--- src/rtl/rf_write_arbiter.sv ---
// Register-file write-port arbiter: writeback has fixed priority, long-latency results
// go through a one-entry holding buffer, and a busy scoreboard stalls decode on hazards.
module rf_write_arbiter #(
   parameter int XLEN         = 32,
   parameter int NREGS        = 32,
   parameter int AW           = 5,
   parameter int STARVE_LIMIT = 8
) (
   input  logic            clk,
   input  logic            rst_n,
   input  logic            wb_valid,
   input  logic [AW-1:0]   wb_addr,
   input  logic [XLEN-1:0] wb_data,
   input  logic            lu_valid,
   output logic            lu_ready,
   input  logic [AW-1:0]   lu_addr,
   input  logic [XLEN-1:0] lu_data,
   input  logic            iss_alloc,
   input  logic [AW-1:0]   iss_rd,
   input  logic            dec_valid,
   input  logic [AW-1:0]   dec_rs1,
   input  logic [AW-1:0]   dec_rs2,
   input  logic [AW-1:0]   dec_rd,
   output logic            dec_stall,
   output logic            rf_we,
   output logic [AW-1:0]   rf_waddr,
   output logic [XLEN-1:0] rf_wdata,
   output logic            sb_err
);

   localparam int CW = $clog2(STARVE_LIMIT + 1);
   localparam logic [CW-1:0] LIMIT_C = CW'(STARVE_LIMIT);

   logic            hold_valid;
   logic [AW-1:0]   hold_addr;
   logic [XLEN-1:0] hold_data;
   logic [NREGS-1:1] busy;
   logic [CW-1:0]   starve_cnt;
   logic            sb_err_q;

   logic [NREGS-1:0] busy_full;
   logic [NREGS-1:0] set_vec;
   logic [NREGS-1:0] clr_vec;
   logic [NREGS-1:0] busy_next;

   logic wb_eff;
   logic drain;
   logic accept;
   logic alloc_nz;
   logic starve;
   logic hazard;
   logic err_realloc;
   logic err_lu;
   logic err_wb;

   // x0 is folded in as a permanently idle bit so lookups need no special case
   assign busy_full = {busy, 1'b0};

   function automatic logic is_busy(input logic [AW-1:0] a);
      is_busy = (int'(a) < NREGS) ? busy_full[a] : 1'b0;
   endfunction

   assign wb_eff   = wb_valid && (wb_addr != '0);
   assign drain    = !wb_eff && hold_valid;
   assign lu_ready = rst_n && (!hold_valid || drain);
   assign accept   = lu_valid && lu_ready;
   assign alloc_nz = iss_alloc && (iss_rd != '0);
   assign starve   = (starve_cnt == LIMIT_C);

   always_comb begin
      set_vec = '0;
      clr_vec = '0;
      if (alloc_nz && (int'(iss_rd) < NREGS))
         set_vec[iss_rd] = 1'b1;
      if (drain && (int'(hold_addr) < NREGS))
         clr_vec[hold_addr] = 1'b1;
      clr_vec[0] = 1'b1;
      busy_next = (busy_full & ~clr_vec) | set_vec;
   end

   // A reallocation is legal only if the same register's old result drains this cycle
   always_comb begin
      err_realloc = alloc_nz && is_busy(iss_rd) && !(drain && (hold_addr == iss_rd));
      err_lu      = accept && !is_busy(lu_addr);
      err_wb      = wb_eff && is_busy(wb_addr);
   end

   always_comb begin
      hazard    = is_busy(dec_rs1) || is_busy(dec_rs2) || is_busy(dec_rd);
      dec_stall = rst_n && ((dec_valid && hazard) || starve);
   end

   // Writeback owns the port whenever it writes a real register; hold drains otherwise
   always_comb begin
      rf_we    = 1'b0;
      rf_waddr = '0;
      rf_wdata = '0;
      if (rst_n) begin
         if (wb_eff) begin
            rf_we    = 1'b1;
            rf_waddr = wb_addr;
            rf_wdata = wb_data;
         end else if (hold_valid) begin
            rf_we    = 1'b1;
            rf_waddr = hold_addr;
            rf_wdata = hold_data;
         end
      end
   end

   assign sb_err = sb_err_q;

   always_ff @(posedge clk or negedge rst_n) begin
      if (!rst_n) begin
         hold_valid <= 1'b0;
         hold_addr  <= '0;
         hold_data  <= '0;
         busy       <= '0;
         starve_cnt <= '0;
         sb_err_q   <= 1'b0;
      end else begin
         if (accept) begin
            hold_valid <= 1'b1;
            hold_addr  <= lu_addr;
            hold_data  <= lu_data;
         end else if (drain) begin
            hold_valid <= 1'b0;
         end
         busy <= busy_next[NREGS-1:1];
         if (drain)
            starve_cnt <= '0;
         else if (hold_valid && (starve_cnt != LIMIT_C))
            starve_cnt <= starve_cnt + 1'b1;
         if (err_realloc || err_lu || err_wb)
            sb_err_q <= 1'b1;
      end
   end

endmodule

--- config.mk ---
export PLATFORM = asap7
export DESIGN_NAME = rf_write_arbiter
export DESIGN_NICKNAME = d
export VERILOG_FILES = /design/src/rtl/rf_write_arbiter.sv
export SDC_FILE = /design/constraint.sdc
export NUM_CORES = 1
export LEC_CHECK = 0
export BUFFER_PORTS_ARGS = -buffer_cell BUFx2_ASAP7_75t_R
export CAP_MARGIN = 20
export CORE_MARGIN = 3
export CORE_UTILIZATION = 50
export CORNER = BC
export CTS_CLUSTER_DIAMETER = 15
export DETAILED_ROUTE_END_ITERATION = 7
export GPL_TIMING_DRIVEN = 0
export PLACE_DENSITY = 0.83
export SLEW_MARGIN = 20
export SYNTH_ARGS = -nofsm -noshare
export SYNTH_HDL_FRONTEND = slang
export SYNTH_SLANG_ARGS = --single-unit
--- constraint.sdc ---
# times in ps, capacitances in fF
create_clock -name clk -period 670 [get_ports clk]
set_input_delay 201 -clock clk [delete_from_list [all_inputs] [get_ports clk]]
set_output_delay 201 -clock clk [all_outputs]
set_load 5 [all_outputs]
==> metrics.txt, run 1 <==
Worst Path Arrival 399 ps; hold slack 46.94 ps; number of clock sinks 74; Nets 1146; setup TNS 0 ps; Area after DPL 111.2 um2; largest family of logic cells by synthesized area simple AND/OR/NAND/NOR gates; Area Growth Syn to Fin 19.03%; gate count of the mapped netlist 828; max-slew violation count 0; RSZ-0062 raised after global routing no; ys flop type DFFASRHQNx1; core area 185.2 um2; area share of fa/ha/maj cells after synthesis 0%; first-pass GRT wire length 4.104 mm; Max Freq 1666 MHz; crit share post-route 89.61%; H-tree levels 3; Compound-Gate Fraction of Synth Area 28.99%; Leak Pwr 64.33 nW; CP Max Fanout 10; die width 19.77 um; commonest non-fill, non-tap cell in the layout BUFx2; YS warnings 1; largest net degree at the start of global routing 36; Mapped Area 94.86 um2; CP Data Required Time 469 ps; Synth cell types 31; I/O pin cnt 141; Clk pwr share 16.7%; register area share after synthesis 29.57%; wire per inst 2.466 um; Post-CTS Setup Bufs 0; kind of critical path in -> out; DRT iter0 DRCs 259; Flop pwr share 33.6%; xor/xnor cell area share of the yosys netlist 0.8454%; FF+latch count, synth 74; root buf cell BUFx4; CTS tree built; # diodes 0; simple-gate share of the synthesized area 29.86%; Critical Path Start Type primary input; Via Count 8653; Final Cell Area 112.9 um2; Max transition margin 71.73%; Total GRT Usage 8.287%; CTS resizes 0; Starting Density 51.23%; power density cells 6121 nW/um2; Post-route DRC 0; Via density 7.524; CTS Buf Count 9; fin crit period 600.4 ps; layout cell share with drive strength beyond 1 39.33%; Fin Clk Skew 2.840 ps; GPL Wtd Cong 0.6032; clock-pin slew on the worst setup and hold paths 15 ps; Worst setup EP type primary output; switching portion of total power 39.27%; combinational power share 49.7%; Sw Pwr 0.2714 mW; filler instances 1042; worst slew pin tran 90.45 ps; Mapped Avg Cell Area 0.1146 um2; Clk Latency, worst-skew pair 47 ps; Die Footprint 391.0 um2; GRT overflow 0; PortBufs 132; Pre-antenna DRT Iters 4; Max Buffers Root-to-Sink 2; Worst IR Drop VDD 1807 uV; row count 50; fraction of registers with async set/reset 100.0%; Final Hold Fails 0; Setup-failing EPs final 0; most frequent cells in the layout BUFx2 (189), INVx1 (98), NAND2x1 (96); hpwl dp 2.219 mm; Internal 0.4197 mW; die span in y 19.77 um; vias in the first global route 7491; status complete, no violations; WL final 2.836 mm; Post-CTS Hold Fix Bufs 0; post-route ant nets 0; max cap viols 0; worst hold path class reg -> reg
==> through the flow <==
step / total power [mW] / worst slack [ps] / util, % / cells
floorplan: 0.5028 / 96.77 / - / 901
global placement: 0.5692 / 38.70 / 59.72 / 1133
detailed placement: 0.5732 / 72.07 / 60.04 / 1135
CTS: 0.6858 / 71.11 / 60.98 / 1150
global route: 0.7074 / 63.23 / 60.98 / 1150
finish: 0.6911 / 69.61 / 60.98 / 1150
==> path summary, 6_finish.rpt <==
| check | depth (start not counted) | slack [ps] | start | end |
|---|---|---|---|---|
| min in group asynchronous | 1 | 167 | rst_n | hold_data[23] |
| min | 1 | 47 | starve_cnt[0] | starve_cnt[0] |
| max | 9 | 70 | wb_addr[2] | rf_wdata[6] |
| min reg2reg | 1 | 47 | starve_cnt[0] | starve_cnt[0] |
| max reg2reg | 7 | 423 | busy[22] | sb_err |
| max in group asynchronous | 2 | 441 | rst_n | busy[9] |
==> worst max-delay path, stage by stage <==
cell and delay (ps):
BUFx2 17, OR4x1 33, OA21x2 21, BUFx6f 15
BUFx2 25, BUFx2 27, AO21x1 18, AND2x2 14
BUFx2 19
==> registers in the layout, summed over array words and instances (netlist names) <==
signal      count
sb_err          1
hold_addr       5
starve_cnt      4
hold_valid      1
hold_data      32
busy           31
==> synth_stat cells (all sizes together) (5+ instances only) <==
cell type / number / share of area [%]
AND2: 47 / 4.4
AND3: 41 / 3.8
AND4: 6 / 0.65
AO21: 109 / 10
AO32: 7 / 0.86
AOI21: 20 / 2.5
BUF: 68 / 6.2
DFFASRHQN: 74 / 30
INV: 98 / 4.5
NAND2: 97 / 9.0
NOR2: 39 / 3.6
OA21: 32 / 3.4
OA211: 82 / 10
OAI21: 10 / 1.2
OR3: 76 / 7.0
OR4: 7 / 0.75
XNOR2: 5 / 0.85
==> kinds of logic (layout without fill, tap and decap cells) <==
| group | count (synthesis) | after routing |
|---|---|---|
| buffers and inverters | 166 | 315 |
| other | 1 | 74 |
| xor gates and xnor gates | 5 | 5 |
| and+or+nand+nor | 319 | 319 |
| DFF | 74 | 74 |
| AOI/OAI and AO/OA | 263 | 263 |
==> area by class of cell <==
type | instances | area, um2 | share of cell area [%]
repair buffers | 134 | 10.21 | 9.039
clock buffers | 14 | 1.648 | 1.459
flip-flops and latches | 74 | 28.05 | 24.84
plain buffers | 68 | 5.847 | 5.178
inverters | 98 | 4.287 | 3.796
tie cells | 74 | 3.237 | 2.867
clock inverters | 1 | 0.08748 | 0.07748
multi-input cells | 587 | 56.63 | 50.15
well taps | 100 | 2.916 | 2.583
==> metal layers <==
metal | wire length (um) | vias up | global-route usage [%]
M6 | 2 | 0 | 0
M1 | - | 3199 | -
M5 | 260 | 2 | 4.407
M3 | 1259 | 851 | 15.63
M4 | 451 | 152 | 3.407
M7 | 0 | - | 0
M2 | 863 | 4449 | 17.27
==> power groups by stage <==
stage | Clock [mW] | Combinational [mW] | Sequential (mW)
after detailed placement | 0 | 0.337 | 0.236
final | 0.115 | 0.343 | 0.233
after global routing | 0.120 | 0.353 | 0.234
after CTS | 0.116 | 0.338 | 0.232
after floorplan | 0 | 0.272 | 0.231
after global placement | 0 | 0.334 | 0.236
Power figures use the tool's default switching activity.
==> inputs of run 2 (changes only) <==
Settings changed: PLACE_DENSITY 0.83 to 0.74.
==> metrics.txt, run 2 (synthesized netlist as in run 1, its figures left out) <==
# diodes 0 (unchanged); Worst setup EP type primary output (unchanged); Max Freq 1661 MHz (was 1666 MHz); CP Data Required Time 469 ps (about the same); Leak Pwr 64.17 nW (was 64.33 nW); commonest non-fill, non-tap cell in the layout BUFx2 (unchanged); Via density 7.332 (was 7.524); CP Max Fanout 10 (unchanged); WL final 2.847 mm (was 2.836 mm); Post-route DRC 0 (unchanged); Critical Path Start Type primary input (unchanged); M4 wire length 443 um (was 451 um); worst slew pin tran 63.35 ps (was 90.45 ps); max cap viols 0 (unchanged); Most common cell on crit path BUFx2 (unchanged); I/O pin cnt 141 (unchanged); GRT overflow 0 (unchanged); Nets 1146 (unchanged); CTS Buf Count 9 (unchanged); filler instances 1153 (was 1042); H-tree levels 3 (unchanged); Final Util 60.89% (was 60.98%); Fin Clk Skew 2.623 ps (was 2.840 ps); Setup-failing EPs final 0 (unchanged); worst hold path class reg -> reg (unchanged); die span in y 19.77 um (unchanged); Tot Pwr 0.6811 mW (was 0.6911 mW); Largest register FFs 32 (unchanged); Total GRT Usage 8.470% (was 8.287%); Post-CTS Hold Fix Bufs 0 (unchanged); kind of critical path in -> out (unchanged); Final Hold Fails 0 (unchanged); area of the multi-input gates 56.63 um2 (unchanged); CTS tree built (unchanged); Area after DPL 111.2 um2 (about the same); hpwl dp 2.239 mm (was 2.219 mm); CTS resizes 0 (unchanged); Final Cell Area 112.7 um2 (was 112.9 um2); DRT iter0 DRCs 245 (was 259); Max transition margin 80.20% (was 71.73%); clock-pin slew on the worst setup and hold paths 17 ps (was 15 ps); root buf cell BUFx4 (unchanged); setup TNS 0 ps (unchanged); Worst IR Drop VDD 1626 uV (was 1807 uV); post-route ant nets 0 (unchanged); Placed Instances 1135 (unchanged); register area 28.05 um2 (unchanged); wire per inst 2.476 um (was 2.466 um); biggest regs hold_data: 32 flops, busy: 31 flops, hold_addr: 5 flops (unchanged); worst stage delay on the critical path 34 ps (was 33 ps); GPL Wtd Cong 0.5909 (was 0.6032); critical path, cell by cell BUFx2 -> OR4x1 -> OA21x2 -> BUFx6f -> BUFx2 -> BUFx2 -> AO21x1 -> AND2x2 -> BUFx2 (unchanged); layout cell share with drive strength beyond 1 39.33% (unchanged); status complete, no violations (unchanged); vias in the first global route 7542 (was 7491); RSZ-0062 raised after global routing no (unchanged); fin crit period 602.1 ps (was 600.4 ps); Area Growth Syn to Fin 18.86% (was 19.03%); wl on M2 901 um (was 863 um); Worst Path Arrival 401 ps (was 399 ps); M3 Wirelength 1.235 mm (was 1.259 mm); Die Footprint 391.0 um2 (unchanged); Starting Density 51.23% (unchanged); max-slew violation count 0 (unchanged); critical path's slowest cell OR4x1 (unchanged); row count 50 (unchanged); Post-CTS Setup Bufs 0 (unchanged); number of clock sinks 74 (unchanged); Post-Layout Cell Count 1150 (unchanged); Pre-antenna DRT Iters 4 (unchanged); die width 19.77 um (unchanged); crit share post-route 89.87% (was 89.61%); core area 185.2 um2 (unchanged); power density cells 6041 nW/um2 (was 6121 nW/um2); Max Buffers Root-to-Sink 2 (unchanged); Via Count 8432 (was 8653); PortBufs 132 (unchanged); Clk Latency, worst-skew pair 47 ps (about the same); most frequent cells in the layout BUFx2 (190), INVx1 (98), NAND2x1 (96) (was BUFx2 (189), INVx1 (98), NAND2x1 (96)); Biggest register hold_data (unchanged); largest net degree at the start of global routing 34 (was 36); first-pass GRT wire length 4.164 mm (was 4.104 mm)
## run 2: layout make-up
type | count | area share (%)
clock buffers | 13 | 1.216
clock inverters | 2 | 0.1293
flip-flops and latches | 74 | 24.88
repair buffers | 134 | 9.104
well taps | 100 | 2.586
tie cells | 74 | 2.871
inverters | 98 | 3.802
multi-input cells | 587 | 50.23
plain buffers | 68 | 5.186
## run 2: metal layers
layer  GRT usage [%]  share of wire, %  up-vias
M7                 0                 0        -
M1                 -                 -     3199
M3             15.44                43      723
M5             4.713               9.3        4
M6                 0                 0        0
M4             3.666                16      150
M2             17.92                32     4356
## run 2: critical path: cells and delay by family
| kind | cells | cell delay (ps) |
|---|---|---|
| simple gates | 2 | 47 |
| compound gates | 2 | 40 |
| buf+inv | 5 | 103 |
## run 2: power by group
part	switching (mW)	internal, mW	leakage, nW	total (mW)
Sequential	0.0337	0.199	8.83	0.233
Combinational	0.181	0.160	54.2	0.342
Clock	0.0573	0.0492	1.14	0.106
Total	0.272	0.409	64.2	0.681
## run 2: through the flow
stage               setup slack [ps]  hold WS [ps]
detailed placement             72.40         45.98
global placement               36.58         45.78
finish                         67.90         46.99
CTS                            71.44         46.18
global route                   58.55         48.71
floorplan                      96.77         43.35
## run 2: path summary, 6_finish.rpt
kind                               start            end  slack, ps  cells after the start
setup / recovery              wb_addr[2]    rf_wdata[5]         68                      9
setup reg to reg                busy[14]         sb_err        427                      7
min in group asynchronous          rst_n  hold_data[30]        158                      1
hold / removal             starve_cnt[0]  starve_cnt[0]         47                      1
hold reg to reg            starve_cnt[0]  starve_cnt[0]         47                      1
max in group asynchronous          rst_n        busy[8]        435                      3
==> inputs of run 3 (changes only) <==
Settings changed: CELL_PAD_IN_SITES_DETAIL_PLACEMENT set to 1, CELL_PAD_IN_SITES_GLOBAL_PLACEMENT set to 1, CORE_UTILIZATION 50 to 47, PLACE_DENSITY 0.74 to unset, PLACE_DENSITY_LB_ADDON set to 0.1.
==> metrics.txt, run 3 (synthesized netlist as in run 1, its figures left out) <==
Tot Pwr 0.7111 mW (was 0.6811 mW); M3 Track Usage GR 17.65% (was 15.44%); Via Count 8637 (was 8432); clock-pin slew on the worst setup and hold paths 19 ps (was 17 ps); M2 Use GR 18.84% (was 17.92%); CP Max Fanout 10 (unchanged); Post-CTS Setup Bufs 0 (unchanged); Largest register FFs 32 (unchanged); worst slew pin tran 59.08 ps (was 63.35 ps); Starting Density 48.69% (was 51.23%); H-tree levels 3 (unchanged); root buf cell BUFx4 (unchanged); Worst IR Drop VDD 1825 uV (was 1626 uV); cells on worst reg2reg path 7 (unchanged); die span in y 20.21 um (was 19.77 um); Post-CTS Hold Fix Bufs 0 (unchanged); crit share post-route 89.47% (was 89.87%); Hold Path Depth 1 (unchanged); critical path's slowest cell OR4x1 (unchanged); worst r2r dst sb_err (unchanged); largest net degree at the start of global routing 31 (was 34); layout cell share with drive strength beyond 1 39.45% (was 39.33%); Setup-failing EPs final 0 (unchanged); M3 Wirelength 1.439 mm (was 1.235 mm); Critical Path Start Type primary input (unchanged); Max transition margin 81.54% (was 80.20%); reg2reg start busy[22] (was busy[14]); I/O pin cnt 141 (unchanged); max cap viols 0 (unchanged); die width 20.21 um (was 19.77 um); wl on M2 1.073 mm (was 901 um); max-slew violation count 0 (unchanged); Total GRT Usage 9.139% (was 8.470%); CP Data Required Time 469 ps (about the same); M4 wire length 393 um (was 443 um); post-route ant nets 0 (unchanged); status complete, no violations (unchanged); kind of critical path in -> out (unchanged); first-pass GRT wire length 4.665 mm (was 4.164 mm); row count 51 (was 50); worst min-delay path startpoint starve_cnt[1] (was starve_cnt[0]); worst stage delay on the critical path 33 ps (was 34 ps); GPL Wtd Cong 0.6036 (was 0.5909); Most common cell on crit path BUFx2 (unchanged); GRT overflow 0 (unchanged); CTS resizes 0 (unchanged); critical path, cell by cell BUFx2 -> OR4x1 -> OA21x2 -> BUFx6f -> BUFx2 -> BUFx2 -> AO21x1 -> AND2x2 -> BUFx2 (unchanged); Via density 7.484 (was 7.332); vias in the first global route 8032 (was 7542); commonest non-fill, non-tap cell in the layout BUFx2 (unchanged); core area 194.8 um2 (was 185.2 um2); worst hold path class reg -> reg (unchanged); Leak Pwr 64.99 nW (was 64.17 nW); Max Freq 1668 MHz (was 1661 MHz); M4 Use GR 3.574% (was 3.666%); Max Buffers Root-to-Sink 2 (unchanged); Worst Path Arrival 398 ps (was 401 ps); wire per inst 2.746 um (was 2.476 um); DRT iter0 DRCs 286 (was 245); Clk Latency, worst-skew pair 50 ps (was 47 ps); Min-Delay Endpoint starve_cnt[1] (was starve_cnt[0]); R2R setup slack 423 ps (was 427 ps); Pre-antenna DRT Iters 4 (unchanged); Final Hold Fails 0 (unchanged); WL final 3.169 mm (was 2.847 mm); hpwl dp 2.514 mm (was 2.239 mm); Fin Clk Skew 3.295 ps (was 2.623 ps); Post-route DRC 0 (unchanged); most frequent cells in the layout BUFx2 (187), INVx1 (98), NAND2x1 (96) (was BUFx2 (190), INVx1 (98), NAND2x1 (96)); # diodes 0 (unchanged); Final Util 58.30% (was 60.89%); PortBufs 132 (unchanged); Top Usage Layer GRT M2 (unchanged); number of clock sinks 74 (unchanged); filler instances 1632 (was 1153); power density cells 6261 nW/um2 (was 6041 nW/um2); Crit path max-delay family buffers and inverters (unchanged); Biggest register hold_data (unchanged); Area Growth Syn to Fin 19.74% (was 18.86%); fin crit period 599.5 ps (was 602.1 ps); Nets 1147 (was 1146); WP buf/inv 5 (unchanged); biggest regs hold_data: 32 flops, busy: 31 flops, hold_addr: 5 flops (unchanged); CTS Buf Count 9 (unchanged); Die Footprint 408.3 um2 (was 391.0 um2); RSZ-0062 raised after global routing no (unchanged); setup TNS 0 ps (unchanged); Worst setup EP type primary output (unchanged); CTS tree built (unchanged)
[run 3: worst register-to-register path, stage by stage, from the launching register on]
cell,delay (ps)
DFFASRHQNx1,61
INVx1,27
OA211x2,30
OA21x2,17
OR4x1,26
OR4x1,27
OA211x2,28
OR4x1,27
[run 3: per-stage QoR]
stage               setup WS [ps]  hold WS [ps]  cells  instance area, um2
global placement            44.75         45.94   1135               110.6
global route                64.24         49.01   1154               113.6
detailed placement          70.93         47.30   1138               111.6
CTS                         70.68         47.46   1154               113.6
finish                      70.54         47.24   1154               113.6
floorplan                   96.77         43.35    901               98.05
[run 3: how the worst max path moves through the flow]
stage,from,endpoint,slack (ps),depth (start not counted)
2_1_floorplan,dec_rs2[0],dec_stall,97,8
3_3_place_gp,rst_n,rf_wdata[26],45,5
3_5_place_dp,dec_rs2[0],dec_stall,71,9
4_1_cts,dec_rs2[0],dec_stall,71,9
5_1_grt,wb_addr[2],rf_wdata[28],64,9
6_report,wb_addr[2],rf_wdata[17],71,9
[run 3: area by class of cell]
type / instances / area (um2) / area share (%)
Timing Repair Buffer: 135 / 10.59 / 9.320
Sequential cell: 74 / 28.05 / 24.70
Tie cell: 74 / 3.237 / 2.850
Clock inverter: 4 / 0.3499 / 0.3081
Tap cell: 102 / 2.974 / 2.619
Clock buffer: 12 / 1.618 / 1.425
Buffer: 68 / 5.847 / 5.148
Inverter: 98 / 4.287 / 3.774
Multi-Input combinational cell: 587 / 56.63 / 49.86
[run 3: where the power goes]
group	internal, mW	switching, mW	leakage [nW]
clock network	0.0659	0.0656	1.63
logic	0.161	0.186	54.5
registers	0.199	0.0337	8.83
total	0.426	0.285	65.0
[run 3: per-layer routing]
metal	part of all wire, %	up-vias
M4	12	135
M1	-	3202
M2	34	4659
M5	8.3	6
M7	0	-
M6	0	6
M3	45	629
